===== src/rtl/floo_axis_noc_bridge_credit.sv =====
// Purpose: bridges NumChan credit-controlled NoC channels onto one AXIS pair, each beat carrying a flit and/or a credit return.
// Latency: TX flit -> axis_out valid 1 cycle (registered 2-entry FIFO); axis_in -> noc_out valid 1 cycle (per-channel RX FIFOs).
// Backpressure: TX stalls on zero credit or a full output FIFO; axis_in never stalls, RX overflow drops the beat and sets err_o.

// Generic synchronous FIFO with registered read data; a push to a full FIFO is ignored.
module floo_axis_noc_bridge_credit_fifo #(
  parameter int unsigned Width = 8,
  parameter int unsigned Depth = 2
) (
  input  logic             clk_i,
  input  logic             rst_ni,
  input  logic             push_vld,
  input  logic [Width-1:0] push_dat,
  input  logic             pop_rdy,
  output logic [Width-1:0] pop_dat,
  output logic             full,
  output logic             empty
);
  localparam int unsigned PtrW = (Depth > 1) ? $clog2(Depth) : 1;
  localparam int unsigned CntW = $clog2(Depth + 1);
  localparam logic [PtrW-1:0] LastPtr = PtrW'(Depth - 1);
  localparam logic [CntW-1:0] DepthCnt = CntW'(Depth);

  logic [Width-1:0] mem [Depth];
  logic [PtrW-1:0]  wr_ptr;
  logic [PtrW-1:0]  rd_ptr;
  logic [CntW-1:0]  cnt;
  logic             do_push;
  logic             do_pop;

  assign full    = (cnt == DepthCnt);
  assign empty   = (cnt == '0);
  assign do_push = push_vld && !full;
  assign do_pop  = pop_rdy && !empty;
  assign pop_dat = mem[rd_ptr];

  // Pointer and occupancy bookkeeping.
  always_ff @(posedge clk_i) begin
    if (!rst_ni) begin
      wr_ptr <= '0;
      rd_ptr <= '0;
      cnt    <= '0;
    end else begin
      if (do_push) wr_ptr <= (wr_ptr == LastPtr) ? '0 : wr_ptr + PtrW'(1);
      if (do_pop)  rd_ptr <= (rd_ptr == LastPtr) ? '0 : rd_ptr + PtrW'(1);
      case ({do_push, do_pop})
        2'b10:   cnt <= cnt + CntW'(1);
        2'b01:   cnt <= cnt - CntW'(1);
        default: cnt <= cnt;
      endcase
    end
  end

  // Storage write; contents need no reset since occupancy gates every read.
  always_ff @(posedge clk_i) begin
    if (do_push) mem[wr_ptr] <= push_dat;
  end
endmodule

module floo_axis_noc_bridge_credit #(
  parameter  int unsigned NumChan   = 2,
  parameter  int unsigned DataWidth = 64,
  parameter  int unsigned RxDepth   = 4,
  localparam int unsigned IdxW      = (NumChan > 1) ? $clog2(NumChan) : 1,
  localparam int unsigned CntW      = $clog2(RxDepth + 1),
  localparam int unsigned BeatW     = 2 + 2 * IdxW + DataWidth
) (
  input  logic                           clk_i,
  input  logic                           rst_ni,
  input  logic [NumChan-1:0]             noc_in_valid_i,
  output logic [NumChan-1:0]             noc_in_ready_o,
  input  logic [NumChan*DataWidth-1:0]   noc_in_data_i,
  output logic [NumChan-1:0]             noc_out_valid_o,
  input  logic [NumChan-1:0]             noc_out_ready_i,
  output logic [NumChan*DataWidth-1:0]   noc_out_data_o,
  output logic                           axis_out_tvalid_o,
  input  logic                           axis_out_tready_i,
  output logic [BeatW-1:0]               axis_out_tdata_o,
  input  logic                           axis_in_tvalid_i,
  output logic                           axis_in_tready_o,
  input  logic [BeatW-1:0]               axis_in_tdata_i,
  output logic                           err_o
);
  localparam logic [CntW-1:0] MaxCnt = CntW'(RxDepth);

  typedef struct packed {
    logic                 crd_vld;
    logic [IdxW-1:0]      crd_idx;
    logic                 dat_vld;
    logic [IdxW-1:0]      dat_idx;
    logic [DataWidth-1:0] data;
  } beat_t;

  logic [NumChan-1:0][CntW-1:0] credit_q;
  logic [NumChan-1:0][CntW-1:0] pend_q;
  logic [IdxW-1:0]              rr_q;
  logic                         err_q;

  logic [DataWidth-1:0] in_dat [NumChan];
  logic [NumChan-1:0]   eligible;
  logic                 gnt_vld;
  logic [IdxW-1:0]      gnt_idx;
  logic                 crd_any;
  logic [IdxW-1:0]      crd_sel;
  beat_t                tx_beat;
  beat_t                rx_beat;
  logic                 out_full;
  logic                 out_empty;
  logic                 out_push;
  logic                 rx_acc;
  logic [NumChan-1:0]   rx_full;
  logic [NumChan-1:0]   rx_empty;
  logic [NumChan-1:0]   rx_push;
  logic [NumChan-1:0]   rx_pop;
  logic [NumChan-1:0]   rx_drop;
  logic [NumChan-1:0]   cred_inc;
  logic [NumChan-1:0]   cred_dec;
  logic [NumChan-1:0]   crd_ovf;
  logic [NumChan-1:0]   pend_dec;

  assign rx_beat          = axis_in_tdata_i;
  assign rx_acc           = axis_in_tvalid_i && rst_ni;
  assign axis_in_tready_o = rst_ni;
  assign err_o            = err_q;

  for (genvar c = 0; c < NumChan; c++) begin : g_chan
    assign in_dat[c]       = noc_in_data_i[c*DataWidth +: DataWidth];
    assign eligible[c]     = noc_in_valid_i[c] && (credit_q[c] != '0);
    assign cred_dec[c]     = out_push && gnt_vld && (gnt_idx == IdxW'(c));
    assign cred_inc[c]     = rx_acc && rx_beat.crd_vld && (rx_beat.crd_idx == IdxW'(c));
    assign crd_ovf[c]      = cred_inc[c] && !cred_dec[c] && (credit_q[c] == MaxCnt);
    assign pend_dec[c]     = out_push && crd_any && (crd_sel == IdxW'(c));
    assign rx_push[c]      = rx_acc && rx_beat.dat_vld && (rx_beat.dat_idx == IdxW'(c));
    assign rx_drop[c]      = rx_push[c] && rx_full[c];
    assign rx_pop[c]       = noc_out_ready_i[c] && !rx_empty[c];
    assign noc_out_valid_o[c] = rst_ni && !rx_empty[c];

    floo_axis_noc_bridge_credit_fifo #(
      .Width (DataWidth),
      .Depth (RxDepth)
    ) i_rx_fifo (
      .clk_i    (clk_i),
      .rst_ni   (rst_ni),
      .push_vld (rx_push[c]),
      .push_dat (rx_beat.data),
      .pop_rdy  (noc_out_ready_i[c]),
      .pop_dat  (noc_out_data_o[c*DataWidth +: DataWidth]),
      .full     (rx_full[c]),
      .empty    (rx_empty[c])
    );
  end

  // Round-robin grant among eligible channels, starting from rr_q.
  always_comb begin
    logic [IdxW-1:0] c;
    c       = '0;
    gnt_vld = 1'b0;
    gnt_idx = '0;
    for (int i = 0; i < NumChan; i++) begin
      c = IdxW'((int'(rr_q) + i) % int'(NumChan));
      if (!gnt_vld && eligible[c]) begin
        gnt_vld = 1'b1;
        gnt_idx = c;
      end
    end
  end

  // Lowest-index channel with credits waiting to be returned.
  always_comb begin
    crd_any = 1'b0;
    crd_sel = '0;
    for (int i = NumChan - 1; i >= 0; i--) begin
      if (pend_q[i] != '0) begin
        crd_any = 1'b1;
        crd_sel = IdxW'(i);
      end
    end
  end

  // Outgoing beat assembly; unused index and data fields stay zero.
  always_comb begin
    tx_beat         = '0;
    tx_beat.crd_vld = crd_any;
    tx_beat.crd_idx = crd_sel;
    tx_beat.dat_vld = gnt_vld;
    tx_beat.dat_idx = gnt_idx;
    if (gnt_vld) tx_beat.data = in_dat[gnt_idx];
  end

  assign out_push = rst_ni && !out_full && (gnt_vld || crd_any);

  // Only the granted channel sees ready, and only when the beat is really pushed.
  always_comb begin
    noc_in_ready_o = '0;
    if (out_push && gnt_vld) noc_in_ready_o[gnt_idx] = 1'b1;
  end

  floo_axis_noc_bridge_credit_fifo #(
    .Width (BeatW),
    .Depth (2)
  ) i_out_fifo (
    .clk_i    (clk_i),
    .rst_ni   (rst_ni),
    .push_vld (out_push),
    .push_dat (tx_beat),
    .pop_rdy  (axis_out_tready_i),
    .pop_dat  (axis_out_tdata_o),
    .full     (out_full),
    .empty    (out_empty)
  );

  assign axis_out_tvalid_o = rst_ni && !out_empty;

  // Credit, pending-return, arbitration pointer and sticky error state; same-cycle inc/dec nets out.
  always_ff @(posedge clk_i) begin
    if (!rst_ni) begin
      for (int i = 0; i < NumChan; i++) begin
        credit_q[i] <= MaxCnt;
        pend_q[i]   <= '0;
      end
      rr_q  <= '0;
      err_q <= 1'b0;
    end else begin
      for (int i = 0; i < NumChan; i++) begin
        if (cred_inc[i] && !cred_dec[i]) begin
          if (credit_q[i] != MaxCnt) credit_q[i] <= credit_q[i] + CntW'(1);
        end else if (cred_dec[i] && !cred_inc[i]) begin
          credit_q[i] <= credit_q[i] - CntW'(1);
        end
        if (rx_pop[i] && !pend_dec[i]) begin
          pend_q[i] <= pend_q[i] + CntW'(1);
        end else if (pend_dec[i] && !rx_pop[i]) begin
          pend_q[i] <= pend_q[i] - CntW'(1);
        end
      end
      if (out_push && gnt_vld) begin
        rr_q <= (gnt_idx == IdxW'(NumChan - 1)) ? '0 : gnt_idx + IdxW'(1);
      end
      if ((|crd_ovf) || (|rx_drop)) err_q <= 1'b1;
    end
  end
endmodule


===== config.mk =====
export PLATFORM = asap7
export DESIGN_NAME = floo_axis_noc_bridge_credit
export DESIGN_NICKNAME = d
export VERILOG_FILES = /design/src/rtl/floo_axis_noc_bridge_credit.sv
export SDC_FILE = /design/constraint.sdc
export NUM_CORES = 1
export LEC_CHECK = 0
export BUFFER_PORTS_ARGS = -buffer_cell BUFx2_ASAP7_75t_R
export CORE_ASPECT_RATIO = 0.7
export CORE_MARGIN = 1
export CORE_UTILIZATION = 41
export CORNER = TC
export CTS_BUF_LIST = BUFx2_ASAP7_75t_R
export CTS_CLUSTER_DIAMETER = 10
export DETAILED_ROUTE_END_ITERATION = 10
export GPL_ROUTABILITY_DRIVEN = 0
export PLACE_DENSITY_LB_ADDON = 0.08
export SLEW_MARGIN = 20
export SYNTH_ARGS = -nofsm -noshare
export SYNTH_HDL_FRONTEND = slang
export SYNTH_SLANG_ARGS = --single-unit

===== constraint.sdc =====
# times in ps, capacitances in fF
create_clock -name clk_i -period 410 [get_ports clk_i]
set_input_delay 82 -clock clk_i [delete_from_list [all_inputs] [get_ports clk_i]]
set_output_delay 82 -clock clk_i [all_outputs]
set_load 2 [all_outputs]

=== Word-level counts from Yosys, hierarchy flattened ===
Memories as Yosys holds them, arrays and structs flattened. A register that Yosys moved wholly into a read port is not among the register bits.
Index checks and enable logic that the tools add are counted.

* Bits in registers: 32
* Latch bits: 0
* Memory bits (writable): 648
* ROM bits: 0
* Input bits: 204
* Word-level logic and storage cells: 194
* Memories: 3

* Add/sub/neg operators: 22
* $mul: 0
* Divide/modulo/power cells: 0
* Order comparisons: 5
* Eq/ne operators: 19
* Shift operators: 0
* Multiplexer cells: 50
* Bitwise operators: 5
* Reductions and logical operators: 75

{| class="wikitable"
|+ Memory list
! memory !! words !! bits a word !! rd ports !! clocked after Yosys merged registers in !! wr ports !! line !! text
|-
| g_chan[0].i_rx_fifo.mem || 4 || 64 || 1 || 1 || 1 || 24 || <nowiki>logic [Width-1:0] mem [Depth];</nowiki>
|-
| g_chan[1].i_rx_fifo.mem || 4 || 64 || 1 || 1 || 1 || 24 ||
|-
| i_out_fifo.mem || 2 || 68 || 1 || 1 || 1 || 24 ||
|}

{| class="wikitable"
|+ Operators by type and width
! cell !! number
|-
| 64-bit 2-to-1 mux || 4
|-
| 1-bit logical AND || 40
|-
| 3-bit 2-to-1 mux || 10
|-
| 1-bit 2-to-1 mux || 23
|-
| 3-bit by 1-bit adder with 3-bit output (second input constant) || 6
|-
| 2-bit 2-to-1 mux || 9
|-
| 3-bit by 1-bit subtractor with 3-bit output (second input constant) || 6
|-
| 2-bit == test (second input constant) || 8
|-
| 1-bit logical NOT || 15
|-
| 2-bit nonzero test || 7
|-
| 3-bit == test (second input constant) || 4
|-
| 3-bit one-hot mux with 2 select lines || 2
|-
| 3-bit nonzero test || 4
|-
| 2-bit by 1-bit adder with 2-bit output (second input constant) || 5
|-
| 2-bit by 1-bit == test with 1-bit output (second input constant) || 3
|-
| 3-bit logical NOT || 2
|-
| 1-bit by 2-bit less-than comparator with 1-bit output (second input constant) || 3
|-
| 3-bit inequality test (second input constant) || 2
|-
| 1-bit adder (second input constant) || 4
|-
| 2-bit by 1-bit inequality test with 1-bit output (second input constant) || 2
|-
| 1-bit inverter || 4
|-
| 2-bit one-hot mux with 2 select lines || 1
|-
| 2-bit AND reduction || 2
|-
| 2-bit OR reduction || 2
|-
| other kinds (7) || 8
|}

=== Longest topological paths before layout ===
Gate-level depths: netlist of run 1.

* Depth after elaboration: 17
* Depth in mapped cells: 11
* Gate-level depth less buffers: 9

=== By module ===
A second synthesis of run 1 with hierarchy kept.

* Cell total of the unflattened synthesis: 3884
* Area total of the unflattened synthesis: 480.411 µm²

{| class="wikitable"
|+ Modules (own cells, without submodules)
! module !! instances !! cells an instance !! area an instance (µm²)
|-
| floo_axis_noc_bridge_credit_fifo at g_chan[0].i_rx_fifo || 1 || 1445 || 180.442
|-
| floo_axis_noc_bridge_credit_fifo at g_chan[1].i_rx_fifo || 1 || 1445 || 179.188
|-
| floo_axis_noc_bridge_credit_fifo at i_out_fifo || 1 || 688 || 89.682
|-
| floo_axis_noc_bridge_credit || 1 || 306 || 31.099
|}

=== Worst setup path before layout of run 1 ===
Ideal clock, no wire load.

* Path kind: register -> register
* From: reg credit_q[0] (netlist name)
* To: reg credit_q[5] (netlist name)
* Setup time: 19.8 ps
* Arrival: 375.8 ps
* Path slack: 14.5 ps
* Stages on the path, launching flop included: 12
* Cell sequence: DFFHQNx1 NAND3x2 AOI221x1 BUFx3 BUFx2 AO21x1 FAx1 INVx1 OA211x2 OAI21x1 AO21x1 AO21x1

* Longest elaborated chain between the ends: 16
* Elaborated cells between the ends (all ways): 23
* Classes of those cells: 1 x eq/ne; 9 x mux; 13 x reduce/logical

{| class="wikitable"
|+ Ends and longest elaborated chain
! element !! line !! text
|-
| from (decl) || 94 || <nowiki>logic [NumChan-1:0][CntW-1:0] credit_q;</nowiki>
|-
| from (signal, indexed assignment) || 218 || <nowiki>credit_q[i] <= MaxCnt;</nowiki>
|-
| from (signal, indexed assignment) || 228 || <nowiki>credit_q[i] <= credit_q[i] - CntW'(1);</nowiki>
|-
| 3-bit nonzero test (*) || 128 || <nowiki>assign eligible[c] = noc_in_valid_i[c] && (credit_q[c] != '0);</nowiki>
|-
| 1-bit logical AND (*) || 128 ||
|-
| 1-bit 2-to-1 mux (implied by the code) (2 in series) || 161 || <nowiki>if (!gnt_vld && eligible[c]) begin</nowiki>
|-
| 1-bit 2-to-1 mux || 161 ||
|-
| 1-bit logical NOT || 161 ||
|-
| 1-bit logical AND || 161 ||
|-
| 1-bit 2-to-1 mux || 161 ||
|-
| 1-bit logical OR || 190 || <nowiki>assign out_push = rst_ni && !out_full && (gnt_vld || crd_any);</nowiki>
|-
| 1-bit logical AND || 190 ||
|-
| 1-bit logical AND || 129 || <nowiki>assign cred_dec[c] = out_push && gnt_vld && (gnt_idx == IdxW'(c));</nowiki>
|-
| 1-bit logical AND (*) || 129 ||
|-
| 1-bit logical NOT || 225 || <nowiki>if (cred_inc[i] && !cred_dec[i]) begin</nowiki>
|-
| 1-bit logical AND || 225 ||
|-
| 2-bit by 1-bit inequality test with 1-bit output (no line) / 2-bit nonzero test (equally long branches) || - ||
|-
| 2-bit AND reduction (no line) || - ||
|}

Every way passes the cells marked *; elsewhere a longest branch is shown, timed or not. The select of a mux whose other input is x is not followed.
A chain may end at the register's enable or synchronous reset.

==> qor.yml, run 1 <==
status: "finished, violations left"
violations: "setup timing"
seq_area_frac_synth_pct: 42.5
clk_latency_ps: 134
area_growth_pct: 18.2
pre_cts_ws_ps: 31.2
tightestPinTransition_ps: 237
cts_tree: "done"
worst_slack_ps: -60.7
clock-root-buffer: "BUFx2"
async_flop_share_pct: 0
setup_viol: 197
cp_max_fo: 9
grt_pass1_vias: 29800
avgSynthCellArea_um2: 0.127
ys_types: 39
drive_above_1_share_pct: 38.0
cts_num_sinks: 685
yosys_warnings: 1
fin_util_pct: 49.0
synthFlopType: "DFFHQNx1"
vias: 33900
core_um2: 1140
die_h_um: 30.3
rows: 104
dp_hpwl_um: 6950
ir_drop_v: 0.00429
fmax_mhz: 2120
clock_path_buffers: 3
drt_iter0_drc: 683
htree_num_levels: 3
fp.dieW_um: 42.5
end_kind: "primary output"
grt_max_degree: 67
nets: 4813
critPathMostFrequentCell: "BUFx12f"
synthCells: 3712
post-route-period-util_pct: 115
slew_headroom_pct: 26.0
synth.cell_area_um2: 470
rsz0062_at_grt: "true"
grt.overflow.total: 0
wl_m2_um: 5200
hold_viol_final: 0
powerDensity_nw_per_um2: 12400
crit_required_ps: 328
vias_per_cell: 6.87
crit_arrival_ps: 389
cts_made_buffers: 116
grt_pass1_wl_um: 16200
crit_path_top_delay_cell: "DFFHQNx3"
final_area_um2: 556
postRouteAntennaNets: 0
crit_path_start_kind: "register"
cp_slowest_stage_delay_ps: 83
cap_viol_max_count: 0
drt-total-wl_um: 11200
ios: 407
p_total_mw: 6.92
fin_skew_ps: 13.5
initial_core_util_pct: 41.4
min_period_ps: 471
dr_wl_m3_um: 4700
worstSetupPathType: "reg -> out"
holdWs_ps: 25.8
first_pass_iters: 4
path_clk_slew_ps: 25
p_leak_nw: 533
path_cells: "BUFx12f -> BUFx6f -> BUFx12f -> NAND2x1 -> OA211x2 -> AO21x1 -> BUFx3"
wl_per_cell_um: 2.26
dpl_cell_area_um2: 488
drc: 0
die_area_um2: 1290
io_buffers: 406
syn_nets: 3918
num_antenna_cells: 0
drv_slew: 0
grtUsageTotal_pct: 9.75
hold_path_class: "in -> reg"
synth-seq-cells: 685
wl_m4_um: 707
kinds of logic (layout without fill, tap and decap cells):
group,Yosys count,after routing,share of synthesized area [%]
xor gates and xnor gates,11,11,0.375
DFF,685,685,42.5
adders and majority gates,2,2,0.0868
buffers and inverters,643,1607,10.3
and+or+nand+nor,1149,1149,21.8
AOI/OAI and AO/OA,1222,1222,24.9
routing by layer:
layer	share of wire, %	GRT usage (%)	vias to the layer above
M2	47	25.1	18200
M4	6.3	2.75	495
M6	0	0	0
M7	0	0	-
M5	4.9	3.07	0
M3	42	17.2	1359
M1	-	-	13900
registers in the layout, summed over array words and instances (netlist names), named ones only:
| name | cells |
|---|---|
| pend_q | 6 |
| i_out_fifo.cnt | 2 |
| g_chan.i_rx_fifo.rd_ptr | 4 |
| i_out_fifo.wr_ptr | 1 |
| g_chan.i_rx_fifo.wr_ptr | 4 |
| credit_q | 6 |
| g_chan.i_rx_fifo.cnt | 6 |
| i_out_fifo.mem | 136 |
| i_out_fifo.rd_ptr | 1 |
| err_o | 1 |
| rr_q | 1 |
| g_chan.i_rx_fifo.mem | 512 |
power by group:
group          switching (mW)  internal [mW]  leakage [nW]  total, mW
sequential              0.319           2.67           152       2.99
clock                   0.711          0.433          12.7       1.14
combinational            1.20           1.58           368       2.79
synthesized netlist by cell type (10+ instances only):
| cell type | instances | area (um2) |
|---|---|---|
| BUFx4f | 16 | 1.87 |
| AND4x1 | 14 | 1.43 |
| BUFx12f | 54 | 14.2 |
| OA211x2 | 133 | 15.5 |
| AND2x2 | 21 | 1.84 |
| BUFx2 | 142 | 10.4 |
| BUFx3 | 58 | 5.07 |
| INVx1 | 365 | 16.0 |
| DFFHQNx1 | 685 | 200 |
| AND3x1 | 77 | 6.74 |
| NAND2x1 | 350 | 30.6 |
| NOR2x1 | 643 | 56.2 |
| AO21x2 | 110 | 11.2 |
| OAI21x1 | 10 | 1.17 |
| OA21x2 | 210 | 21.4 |
| AO21x1 | 737 | 64.5 |
| OR3x1 | 14 | 1.22 |
final timing paths:
path                               from                     to  slack (ps)  cells after the start
setup reg to reg            credit_q[2]  i_out_fifo.mem[1][32]          19                      8
hold reg to reg   i_out_fifo.mem[1][65]  i_out_fifo.mem[1][65]          64                      2
hold / removal        noc_in_data_i[41]  i_out_fifo.mem[0][41]          26                      5
setup / recovery               register     noc_out_data_o[27]         -61                      7
stage by stage:
step                      cells  setup TNS, ps
after global placement     4188              0
after detailed placement   4188              0
after global routing       4937         -14190
after CTS                  4774         -11011
final                      4937          -7258
after floorplan            3712              0
cell usage in the layout (no fill, tap or decap), types with 5 or more instances in the layout:
cell type	count
BUFx2	963
AO21x1	736
DFFHQNx1	676
NOR2x1	643
INVx1	363
NAND2x1	331
OA21x2	210
BUFx3	144
OA211x2	133
AO21x2	111
AND3x1	77
BUFx6f	64
BUFx12f	38
AND2x2	21
NAND2x2	19
AND4x1	14
OR3x1	14
OAI21x1	10
NAND3x1	8
AND3x4	8
BUFx16f	8
AOI21x1	6
XNOR2x2	6
DFFHQNx2	6
INVx2	6
BUFx24	6
XOR2x2	5
worst max-delay path: cells and delay by family, from the launching register on:
family                 cells  cell delay, ps
DFF                        1              83
buffers and inverters      4              97
AOI/OAI and AO/OA          2              45
and+or+nand+nor            1              11
repair_timing:
| action | 4_1_cts | 5_1_grt |
|---|---|---|
| hold endpoints to repair | 656 | 453 |
| hold buffers | 363 | 117 |
| pin swaps | 27 | 10 |
| setup endpoints to repair | 196 | 200 |
| setup buffers | 22 | 27 |
| gates resized for setup | 141 | 136 |
| cloned | 14 | 22 |
area by class of cell:
type / count / area (um2)
flip-flops and latches: 685 / 200
repair buffers: 1054 / 95.5
well taps: 261 / 7.61
fillers: 6271 / 580
clock buffers: 178 / 13.0
clock inverters: 9 / 0.583
inverters: 365 / 16.1
multi-input cells: 2384 / 223
repair inverters: 1 / 0.0875
No activity file was read; power rests on OpenSTA's default activity.
==> inputs of run 2 (changes only) <==
==> constraint.sdc (replaced) <==
# times in ps, capacitances in fF
create_clock -name clk_i -period 410 [get_ports clk_i]
set_input_delay 41 -clock clk_i [delete_from_list [all_inputs] [get_ports clk_i]]
set_output_delay 41 -clock clk_i [all_outputs]
set_load 2 [all_outputs]
==> qor.yml, run 2 (same netlist as run 1, synthesis figures left out) <==
status: "finished, violations left"
violations: "setup timing"
grt_pass1_wl_um: 17800  # +10%
holdPathEnd: "g_chan[1].i_rx_fifo.mem[0][40]"
critical_path.top_delay_family: "buffers and inverters"
wl_m4_um: 831  # +18%
grtUsageTotal_pct: 10.7  # +0.99 points
dr_wl_m3_um: 5340  # +14%
drt-total-wl_um: 12200  # +9.6%
rsz0062_at_grt: "true"
worstSetupPathType: "reg -> out"
cap_viol_max_count: 0  # unchanged
rr_worst_depth: 11  # +3
reg2reg_from: "credit_q[0]"
nets: 5394  # +12%
cts_made_buffers: 117  # +0.86%
final_area_um2: 604  # +8.5%
p_clk_share_pct: 16.3  # -0.2 points
post-route-period-util_pct: 104  # -10 points
vias: 37200  # +9.8%
cts_tree: "done"
end_kind: "primary output"
cp_slowest_stage_delay_ps: 72  # -11 ps
crit_arrival_ps: 387  # -2 ps
fin_util_pct: 53.1  # +4.2 points
first_pass_iters: 4  # unchanged
tns_ps: -1118  # +6141 ps
cell_internal_pwr_mw: 4.89  # +4.3%
clock-root-buffer: "BUFx2"
r2r_end: "i_out_fifo.mem[1][24]"
critPathMostFrequentCell: "BUFx12f"
powerDensity_nw_per_um2: 12000  # -3.6%
crit_path_top_delay_cell: "DFFHQNx3"
fin_cells: 5535  # +12%
worst-path-buf-inv: 4  # unchanged
path_cells: "BUFx12f -> BUFx12f -> BUFx12f -> NAND2x1 -> OA211x2 -> AO21x1 -> BUFx3"
top_register: "g_chan.i_rx_fifo.mem"
setup_viol: 116  # -41%
rows: 104  # unchanged
p_total_mw: 7.24  # +4.7%
hold_path_class: "in -> reg"
cts_num_sinks: 685  # unchanged
clk_latency_ps: 134  # about the same
hold_path_depth: 7  # +2
postRouteAntennaNets: 0  # unchanged
slew_headroom_pct: 32.9  # +6.9 points
layout_common_cells: "1,517 x BUFx2, 733 x AO21x1, 676 x DFFHQNx1"
drive_above_1_share_pct: 45.3  # +7.2 points
fin_skew_ps: 12.5  # -0.969 ps
p_leak_nw: 595  # +12%
min_period_ps: 428  # -43.0 ps
grt_max_degree: 65  # -3.0%
placed_cells: 4184  # -0.096%
holdWs_ps: 24.0  # -1.84 ps
num_antenna_cells: 0  # unchanged
crit_required_ps: 369  # +41 ps
p_switching_mw: 2.35  # +5.5%
clock_path_buffers: 3  # unchanged
regToRegSetupSlack_ps: -3  # -21 ps
grt_pass1_vias: 33200  # +11%
tightestPinTransition_ps: 215  # -22.0 ps
path_clk_slew_ps: 28  # +4 ps
grt.overflow.total: 0  # unchanged
power_frac_comb_pct: 42.4  # +2.1 points
wl_per_cell_um: 2.21  # -2.2%
holdCritStartpoint: "axis_in_tdata_i[40]"
drv_slew: 0  # unchanged
largest_reg_flops: 512  # unchanged
worst_slack_ps: -17.7  # +43.0 ps
layout_commonest_cell: "BUFx2"
ios: 407  # unchanged
p_sw_share_pct: 32.5  # +0.26 points
die_area_um2: 1290  # unchanged
crit_path_start_kind: "register"
fp.dieW_um: 42.5  # unchanged
fmax_mhz: 2340  # +10%
seqPwrFrac_pct: 41.3  # -1.9 points
filler_cell_count: 6230  # -0.65%
drt_iter0_drc: 745  # +9.1%
htree_num_levels: 3  # unchanged
initial_core_util_pct: 41.4  # unchanged
dp_hpwl_um: 6970  # +0.31%
hold_viol_final: 0  # unchanged
dpl_cell_area_um2: 486  # -0.43%
drc: 0  # unchanged
area_growth_pct: 28.3
vias_per_cell: 6.73  # -2.1%
ir_drop_v: 0.00416  # -2.9%
die_h_um: 30.3  # unchanged
io_buffers: 406  # unchanged
cp_max_fo: 8  # -1
reg_top3: "g_chan.i_rx_fifo.mem: 512 flops, i_out_fifo.mem: 136 flops"
wl_m2_um: 5430  # +4.4%
cp.depth: 7  # unchanged
pre_cts_ws_ps: 67.8  # +36.7 ps
core_um2: 1140  # unchanged
==> run 2: worst register-to-register path, stage delays in order (launching register included) <==
cell	delay, ps
DFFHQNx2	72
NAND3x2	25
BUFx3	25
AND2x2	22
BUFx6f	25
AND3x1	111
BUFx2	20
AO21x1	18
BUFx2	20
BUFx2	18
OA21x2	21
BUFx2	18
==> run 2: layer usage <==
| metal | vias up | GRT usage [%] | part of all wire [%] |
|---|---|---|---|
| M1 | 15100 | - | - |
| M2 | 20000 | 27.1 | 44 |
| M3 | 1652 | 19.7 | 44 |
| M4 | 519 | 2.53 | 6.8 |
| M5 | 2 | 3.47 | 5.1 |
| M6 | 0 | 0 | 0 |
| M7 | - | 0 | 0 |
==> run 2: final cells by class <==
type / instances / area, um2 / share of cell area [%]
clock buffers: 173 / 12.6 / 2.09
clock inverters: 32 / 1.97 / 0.326
inverters: 365 / 16.2 / 2.68
multi-input cells: 2384 / 224 / 37.1
flip-flops and latches: 685 / 200 / 33.1
well taps: 261 / 7.61 / 1.26
repair buffers: 1633 / 141 / 23.4
repair inverters: 2 / 0.204 / 0.0338
==> run 2: power groups by stage <==
stage          Clock [mW]  Combinational, mW  Sequential (mW)
6_report             1.18               3.07             2.99
5_1_grt              1.28               3.22             3.02
4_1_cts              1.20               2.97             2.99
3_5_place_dp            0               2.51             3.08
3_3_place_gp            0               2.51             3.08
2_1_floorplan           0               1.94             3.04
==> run 2: how the worst max path moves through the flow <==
stage / startpoint / end / slack (ps)
2_1_floorplan: credit_q[0] / credit_q[5] / 14
3_3_place_gp: rst_ni / g_chan[1].i_rx_fifo.mem[3][55] / 69
5_1_grt: register / noc_out_data_o[42] / -56
6_report: register / noc_out_data_o[38] / -18
4_1_cts: register / noc_out_data_o[38] / -34
3_5_place_dp: rst_ni / g_chan[1].i_rx_fifo.mem[3][55] / 68
==> run 2: what timing repair did <==
action	4_1_cts	5_1_grt
pin swaps	27	24
cloned	36	24
setup buffers	33	20
gates resized for setup	249	127
endpoints found under the hold margin	681	196
endpoints found under the setup margin	170	183
hold buffers	895	144
==> inputs of run 3 (changes only) <==
--- a/config.mk
+++ b/config.mk
@@ -5,6 +5,7 @@
 export SDC_FILE = /design/constraint.sdc
 export NUM_CORES = 1
 export LEC_CHECK = 0
+export ABC_AREA = 1
 export BUFFER_PORTS_ARGS = -buffer_cell BUFx2_ASAP7_75t_R
 export CORE_ASPECT_RATIO = 0.7
 export CORE_MARGIN = 1
==> qor.yml, run 3 <==
p_total_mw: 7.69  # +6.2%
die_h_um: 29.5  # -2.6%
clock_path_buffers: 3  # unchanged
cts_tree: "done"
syn_nets: 3659  # -6.6%
post-route-period-util_pct: 105  # +0.43 points
vias_per_cell: 7.07  # +5.1%
dr_wl_m3_um: 6110  # +14%
slew_headroom_pct: 10.6  # -22 points
ys_types: 30  # -23%
synthFlopType: "DFFHQNx1"
p_leak_nw: 567  # -4.7%
yosys_warnings: 1  # unchanged
synth.area.top_cells: "DFFHQNx1 45%, AO21x1 17%, NOR2x1 8.4%"
top_register: "g_chan.i_rx_fifo.mem"
fin_util_pct: 54.4  # +1.2 points
power_frac_comb_pct: 46.3  # +3.9 points
status: "finished, violations left"
grt.m4_usage_pct: 2.90  # +0.37 points
fmax_mhz: 2330  # -0.41%
avgSynthCellArea_um2: 0.129  # +1.5%
drive_above_1_share_pct: 44.5  # -0.78 points
first_pass_iters: 4  # unchanged
synthTopCellsByCount: "887 x AO21x1, 685 x DFFHQNx1, 427 x NOR2x1"
tightestPinTransition_ps: 286  # +71.5 ps
cell_internal_pwr_mw: 5.04  # +3.0%
reg2reg_from: "g_chan[0].i_rx_fifo.cnt[0]"
rows: 101  # -2.9%
yosysTopAreaCell: "DFFHQNx1"
fin_skew_ps: 13.1  # +0.596 ps
grt_pass1_vias: 34300  # +3.5%
worstSetupPathType: "reg -> reg"
num_antenna_cells: 0  # unchanged
seq_area_frac_synth_pct: 45.0  # +2.5 points
min_period_ps: 429  # +1.75 ps
end_kind: "register"
m2_usage_pct: 26.4  # -0.71 points
synth.cell_area_um2: 444  # -5.6%
startpoint: "g_chan[0].i_rx_fifo.cnt[0]"
nets: 5133  # -4.8%
drv_slew: 0  # unchanged
wl_per_cell_um: 2.41  # +9.1%
synthCells: 3453  # -7.0%
p_clk_share_pct: 15.2  # -1.1 points
grt_max_degree: 72  # +11%
core_um2: 1070  # -5.6%
fp.dieW_um: 41.3  # -2.7%
layout_common_cells: "1,497 x BUFx2, 887 x AO21x1, 680 x DFFHQNx1"
pre_cts_ws_ps: 48.7  # -19.1 ps
hold_viol_final: 0  # unchanged
crit_required_ps: 524  # +155 ps
holdCritStartpoint: "axis_in_tdata_i[45]"
largest_reg_flops: 512  # unchanged
async_flop_share_pct: 0  # unchanged
worst_slack_ps: -19.5  # -1.75 ps
drt-total-wl_um: 12700  # +3.7%
powerDensity_nw_per_um2: 13200  # +10%
p_sw_share_pct: 34.5  # +2.0 points
synth-seq-cells: 685  # unchanged
io_buffers: 406  # unchanged
grt.overflow.total: 0  # unchanged
clk_latency_ps: 134  # about the same
drt_iter0_drc: 728  # -2.3%
path_clk_slew_ps: 29  # about the same
layout_commonest_cell: "BUFx2"
dp_hpwl_um: 7180  # +3.1%
rsz0062_at_grt: "true"
initial_core_util_pct: 41.4  # about the same
clock-root-buffer: "BUFx2"
cts_made_buffers: 115  # -1.7%
hold_path_class: "in -> reg"
yosys.cell_count.top_type: "AO21x1"
ios: 407  # unchanged
cp_max_fo: 67  # +59
cts_num_sinks: 685  # unchanged
final_area_um2: 583  # -3.4%
synth_top_area_share_pct: 45.0  # +2.5 points
ir_drop_v: 0.00482  # +16%
postRouteAntennaNets: 0  # unchanged
vias: 37200  # -0.097%
violations: "setup timing"
drc: 0  # unchanged
p_switching_mw: 2.65  # +13%
grt.busiest_layer: "M2"
reg_top3: "g_chan.i_rx_fifo.mem: 512 flops, i_out_fifo.mem: 136 flops"
crit_path_start_kind: "register"
grtUsageTotal_pct: 11.6  # +0.83 points
dpl_cell_area_um2: 472  # -2.8%
wl_m2_um: 4910  # -9.5%
grt_pass1_wl_um: 18100  # +1.7%
gr-usage-m3_pct: 23.9  # +4.2 points
crit_arrival_ps: 543  # +156 ps
seqPwrFrac_pct: 38.5  # -2.8 points
setup_viol: 148  # +28%
area_growth_pct: 31.2
wl_m4_um: 1030  # +24%
cap_viol_max_count: 0  # unchanged
htree_num_levels: 3  # unchanged
die_area_um2: 1220  # -5.3%
==> run 3: final cells by class <==
type	count	area, um2
tap	253	7.38
inverter	123	5.79
multi-input combinational	2381	219
sequential	685	200
timing repair inverter	1	0.0875
fill	5345	489
timing repair buffer	1620	136
clock inverter	23	1.46
clock buffer	176	12.8
==> run 3: power groups by stage <==
stage,Combinational (mW),Clock (mW),Sequential (mW)
after CTS,3.41,1.19,2.96
after global routing,3.72,1.27,2.98
after floorplan,2.17,0,3.01
after detailed placement,2.82,0,3.06
after global placement,2.80,0,3.05
final,3.56,1.17,2.96
==> run 3: critical path, stage by stage, from the launching register on <==
cell and delay [ps]:
DFFHQNx1 68, NAND2x1 35, INVx1 21, NAND2x1 20, NAND2x1 29, OR3x1 45, BUFx10 34, NAND2x1 43
OA21x2 28
==> run 3: metal layers <==
layer / vias up / part of all wire, %
M1: 14500 / -
M2: 20200 / 39
M3: 1991 / 48
M4: 571 / 8.1
M5: 4 / 4.9
M6: 2 / 0
M7: - / 0
==> run 3: final timing paths <==
path	to	cells past startpoint	slack (ps)
worst max-delay path	g_chan[0].i_rx_fifo.mem[3][19]	8	-19
worst min-delay path	g_chan[0].i_rx_fifo.mem[3][45]	7	24
worst max register to register	g_chan[0].i_rx_fifo.mem[3][19]	8	-19
worst min register to register	i_out_fifo.mem[1][65]	1	57
==> run 3: timing repair <==
item / 4_1_cts / 5_1_grt
resized for setup: 227 / 75
hold buffers: 839 / 202
cloned: 24 / 15
hold endpoints to repair: 683 / 235
setup buffers: 34 / 20
endpoints found under the setup margin: 188 / 241
pin swaps: 62 / 69
==> run 3: kinds of logic after synthesis <==
family / Yosys count / synth area share (%)
AND/OR/NAND/NOR: 1007 / 19.9
XOR/XNOR: 7 / 0.253
buffers and inverters: 387 / 5.74
adder cells (fa/ha/maj): 2 / 0.0919
flip-flops: 685 / 45.0
AO/OA/AOI/OAI: 1365 / 29.0
==> run 3: per-stage QoR <==
step	std cells	setup TNS, ps	hold WS, ps
floorplan	3453	0	49.2
global placement	3933	0	53.1
detailed placement	3933	0	53.2
CTS	5029	-2324	-61.0
global route	5262	-4960	-0.751
finish	5262	-920	24.4
